**config.mk**
```make
export PLATFORM = ihp-sg13g2
export DESIGN_NAME = msg_out_buffer
export DESIGN_NICKNAME = d
export VERILOG_FILES = /design/src/rtl/msg_out_buffer.sv
export SDC_FILE = /design/constraint.sdc
export NUM_CORES = 2
export LEC_CHECK = 0
export ABC_AREA = 1
export BUFFER_PORTS_ARGS = -buffer_cell sg13g2_buf_2
export CAP_MARGIN = 10
export CORE_UTILIZATION = 24
export CTS_CLUSTER_DIAMETER = 60
export DETAILED_ROUTE_END_ITERATION = 8
export GPL_TIMING_DRIVEN = 1
export PLACE_DENSITY = 0.39
export REMOVE_ABC_BUFFERS = 1
export SLEW_MARGIN = 0
export SYNTH_ARGS = -nofsm -noshare
export SYNTH_HDL_FRONTEND = slang
export SYNTH_SLANG_ARGS = --single-unit
export TNS_END_PERCENT = 30
```
**constraint.sdc**
```tcl
create_clock -name clk -period 4 [get_ports clk]
set_clock_uncertainty 0.05 [all_clocks]
set_input_delay 0.4 -clock clk [delete_from_list [all_inputs] [get_ports clk]]
set_output_delay 0.4 -clock clk [all_outputs]
set_load 0.01 [all_outputs]
```
**src/rtl/msg_out_buffer.sv**
```systemverilog
// Output stage for extracted messages: FWFT FIFO with byte-length tagging,
// accept/drop statistics and sticky overflow / malformed-mask flags.
module msg_out_buffer #(
    parameter int DATA_WIDTH = 256,
    parameter int MASK_WIDTH = DATA_WIDTH / 8,
    parameter int DEPTH      = 8,
    parameter int CNT_WIDTH  = 16,
    parameter int LEN_WIDTH  = $clog2(MASK_WIDTH) + 1
) (
    input  logic                      clk,
    input  logic                      reset_n,
    input  logic                      in_valid,
    input  logic [DATA_WIDTH-1:0]     in_data,
    input  logic [MASK_WIDTH-1:0]     in_bytemask,
    output logic                      out_valid,
    input  logic                      out_ready,
    output logic [DATA_WIDTH-1:0]     out_data,
    output logic [MASK_WIDTH-1:0]     out_bytemask,
    output logic [LEN_WIDTH-1:0]      out_len,
    output logic [$clog2(DEPTH):0]    level,
    output logic                      overflow,
    output logic                      mask_err,
    output logic [CNT_WIDTH-1:0]      msg_count,
    output logic [CNT_WIDTH-1:0]      drop_count
);

    localparam int IDX_W = $clog2(DEPTH);
    localparam int PTR_W = IDX_W + 1;

    logic [DATA_WIDTH-1:0] mem_data [DEPTH];
    logic [MASK_WIDTH-1:0] mem_mask [DEPTH];
    logic [LEN_WIDTH-1:0]  mem_len  [DEPTH];

    logic [PTR_W-1:0]     wp;
    logic [PTR_W-1:0]     rp;
    logic                 empty;
    logic                 full;
    logic                 pop;
    logic                 push_ok;
    logic                 drop;
    logic                 mask_legal;
    logic [LEN_WIDTH-1:0] in_len;

    assign empty   = (wp == rp);
    assign full    = (wp[IDX_W-1:0] == rp[IDX_W-1:0]) && (wp[IDX_W] != rp[IDX_W]);
    assign level   = wp - rp;
    assign pop     = out_valid && out_ready;
    // A pop in the same cycle frees the slot, so a full FIFO can still accept.
    assign push_ok = in_valid && (!full || pop);
    assign drop    = in_valid && !push_ok;

    // Legal masks are 2^k-1: adding one clears every set bit.
    assign mask_legal = ((in_bytemask & (in_bytemask + MASK_WIDTH'(1))) == '0);

    always_comb begin
        in_len = '0;
        for (int i = 0; i < MASK_WIDTH; i++) begin
            if (in_bytemask[i]) begin
                in_len = LEN_WIDTH'(i + 1);
            end
        end
    end

    always_ff @(posedge clk) begin
        if (!reset_n) begin
            wp         <= '0;
            rp         <= '0;
            overflow   <= 1'b0;
            mask_err   <= 1'b0;
            msg_count  <= '0;
            drop_count <= '0;
        end else begin
            if (push_ok) begin
                wp        <= wp + PTR_W'(1);
                msg_count <= msg_count + CNT_WIDTH'(1);
            end
            if (pop) begin
                rp <= rp + PTR_W'(1);
            end
            if (drop) begin
                overflow <= 1'b1;
                if (drop_count != '1) begin
                    drop_count <= drop_count + CNT_WIDTH'(1);
                end
            end
            if (in_valid && !mask_legal) begin
                mask_err <= 1'b1;
            end
        end
    end

    // Storage is intentionally not reset.
    always_ff @(posedge clk) begin
        if (reset_n && push_ok) begin
            mem_data[wp[IDX_W-1:0]] <= in_data;
            mem_mask[wp[IDX_W-1:0]] <= in_bytemask;
            mem_len[wp[IDX_W-1:0]]  <= in_len;
        end
    end

    assign out_valid    = !empty;
    assign out_data     = mem_data[rp[IDX_W-1:0]];
    assign out_bytemask = mem_mask[rp[IDX_W-1:0]];
    assign out_len      = mem_len[rp[IDX_W-1:0]];

endmodule

```
==> out/metrics.cfg <==
[timing]
period_minus_slack_ns = 3.155
rsz0062_at_grt = false
worst_pin_slew_ns = 0.7571
max-slew-margin-rel_pct = 69.80
period_share_pct = 78.89
hold_viol_final = 0
slew_violations = 0
fin_setup_tns_ns = 0
clock.fmax_mhz = 316.9
setup_viol = 0
drv_fanout = 6

[synth]
synth_area_um2 = 202800
synth.top_cell.area_share_pct = 57.70
syn_inst = 12550
synth_warnings = 1
synthTopCellsByArea = dfrbpq_1, o21ai_1, nand2_1
synth_flop_cell = dfrbpq_1
synth-seq-area-share_pct = 57.70
postSynthAreaPerCell_um2 = 16.16
yosys.cell_types.count = 35
yosys.area.top_type = dfrbpq_1
ys_ff_latch = 2389

[setup_path]
critPathKind = flop to primary output
critPathMaxStageDelay_ns = 0.48
crit_chain = inv_1, buf_8, buf_2, buf_2, buf_1, buf_1, a21oi_1, o21ai_1, o21ai_1, mux2_1, buf_2
cp_slowest_cell = inv_1
crit_path_end_kind = primary output
required_ns = 3.55
arrival_ns = 2.71
cpMostUsedCell = buf_2
crit_family = buffers and inverters
path_buf_inv = 7
cp-start-kind = flop
reg2reg_slack_ns = 0.90
cp_max_fo = 8

[grt]
grt_pass1_vias = 96700
antenna_found_initial = 14
grt_pass1_wl_um = 738000
overflow = 0
grt_usage_pct = 6.922
grt_start_max_net_pins = 17

[floorplanning]
start_util_pct = 24.14
die_width_um = 954.3
core_um2 = 840400
die_area_um2 = 910700
num_io_pins = 625
num_rows = 242
die_y_um = 954.3
tap-cell-count = 0

[place]
gp_congestion = 0.4900
dp_hpwl_um = 386400
dp_cells = 16130
io_buffers = 624

[detailed_routing]
wl_per_cell_um = 29.51
drt-total-wl_um = 507400
drt_first_pass_iters = 5
post-route-drc-count = 0
vias = 91860
ant_nets = 0
viasPerCell = 5.343
drtIter0Drc = 3137

[clocking]
cts_hold_buf = 222
post-cts-setup-buffers = 0
root_buffer = buf_16
cts.sinks = 2389
clock_path_buffers = 4
clk_latency_ns = 0.53
h-tree-depth = 6
cts_tree = done
post_cts_resized = 0
clk_pin_slew_worst_paths_ns = 0.02
cts_inserted_buffers = 481

[outcome]
violations = fanout limit
status = complete, but fails checks

[min_path]
hold_class = input pin to flop

[pwr]
ir_drop_mv = 26.90
p_per_area_nw_per_um2 = 286.2
leakage_uw = 37.55

[finish]
fin_nets = 17130
finalNonFillerCells = 17190
area_growth_pct = 28.54
drive_gt1_share_pct = 9.292

[flow_run]
drv_cap = 0

## worst reg2reg max path, stage delays in order (launching register included)
cell and delay (ns):
dfrbpq_1 0.22, inv_1 0.12, nor2_1 0.07, nor2_1 0.07, inv_1 0.06, nor3_1 0.16
nand3b_1 0.15, nand2_1 0.24, nor2_1 0.11, inv_1 0.10, nor2_1 0.08, nand2_1 0.18
buf_16 0.14, buf_1 0.38, buf_1 0.30, buf_2 0.19, buf_1 0.20, nand2_1 0.08
o21ai_1 0.05
## area by class of cell
cell class	count	area, µm²
fill	56150	579700
clock buffer	599	25600
inverter	920	5033
sequential	2389	117000
clock inverter	228	1600
timing repair buffer	2472	22480
tie	2389	17340
multi-input combinational	8189	71580
antenna	7	38.10
## metrics by stage
step | hold slack [ns] | setup WS [ns] | cell area, µm² | utilization, % | total power, µW
floorplan | 0.2179 | -44.25 | 211000 | - | 45470
finish | 0.1970 | 0.8446 | 260700 | 31.02 | 74610
global placement | 0.2270 | 0.8902 | 229700 | 27.34 | 44830
detailed placement | 0.2308 | 0.7042 | 229800 | 27.34 | 44860
CTS | 0.0001129 | 0.3087 | 260600 | 31.01 | 75230
global route | 0.0009809 | 0.09961 | 260700 | 31.02 | 77420
## report_power, final
part           total, µW  internal, µW  switching, µW
Combinational       6780          2720           4050
Sequential         37800         36700           1060
Clock              30100         20600           9370
Total              74600         60100          14500
## logic make-up (layout without fill, tap and decap cells)
kind of cell	after synthesis	in the layout	share of synthesized area, %
mux	298	298	2.666
xor+xnor	6	6	0.04294
flops	2389	2389	57.70
other cells	1	2396	0.003578
simple gates	3175	3175	11.50
buf+inv	1969	4219	7.006
compound gates	4710	4710	21.08
## layout by cell type (no fill, tap or decap), types with 531 or more instances in the layout
master / instances
nor2_1: 666
buf_16: 531
o21ai_1: 4074
a21oi_1: 623
buf_2: 765
nand2_1: 2406
buf_1: 1395
dfrbpq_1: 2389
inv_1: 1012
tiehi: 2389
## worst paths after layout
check                         from                to  cells after the start
setup reg to reg             wp[2]   mem_data[5][67]                     18
hold / removal         in_data[15]   mem_data[0][15]                      3
hold reg to reg   mem_data[1][179]  mem_data[1][179]                      2
setup / recovery              flop      out_data[51]                     11
## Yosys cell counts (4+ instances only)
master	n
nand4_1	6
a22oi_1	7
nor2b_1	15
a21oi_1	623
and3_1	4
xnor2_1	5
dfrbpq_1	2389
nor3_2	5
o21ai_1	4074
nand2_1	2406
nand3_1	21
nor2_1	666
mux2_1	298
nor3_1	35
a21o_1	4
buf_2	366
buf_4	109
inv_1	916
and2_1	5
buf_1	570
## flip-flops by register name, indices dropped and copies added (netlist names), named ones only
name,flops
mem_data,2048
mem_mask,248
mem_len,48
drop_count,16
msg_count,16
rp,4
wp,4
mask_err,1
overflow,1
## metal layers
metal | GRT usage, % | vias to the layer above | wire, µm | share of wire (%)
Metal1 | - | 50320 | - | -
Metal2 | 15.56 | 41120 | 262200 | 52
Metal3 | 12.32 | 409 | 242400 | 48
Metal4 | 0 | 4 | 2810 | 0.55
Metal5 | 0 | - | 31 | 0.0061
Power figures use the tool's default switching activity.
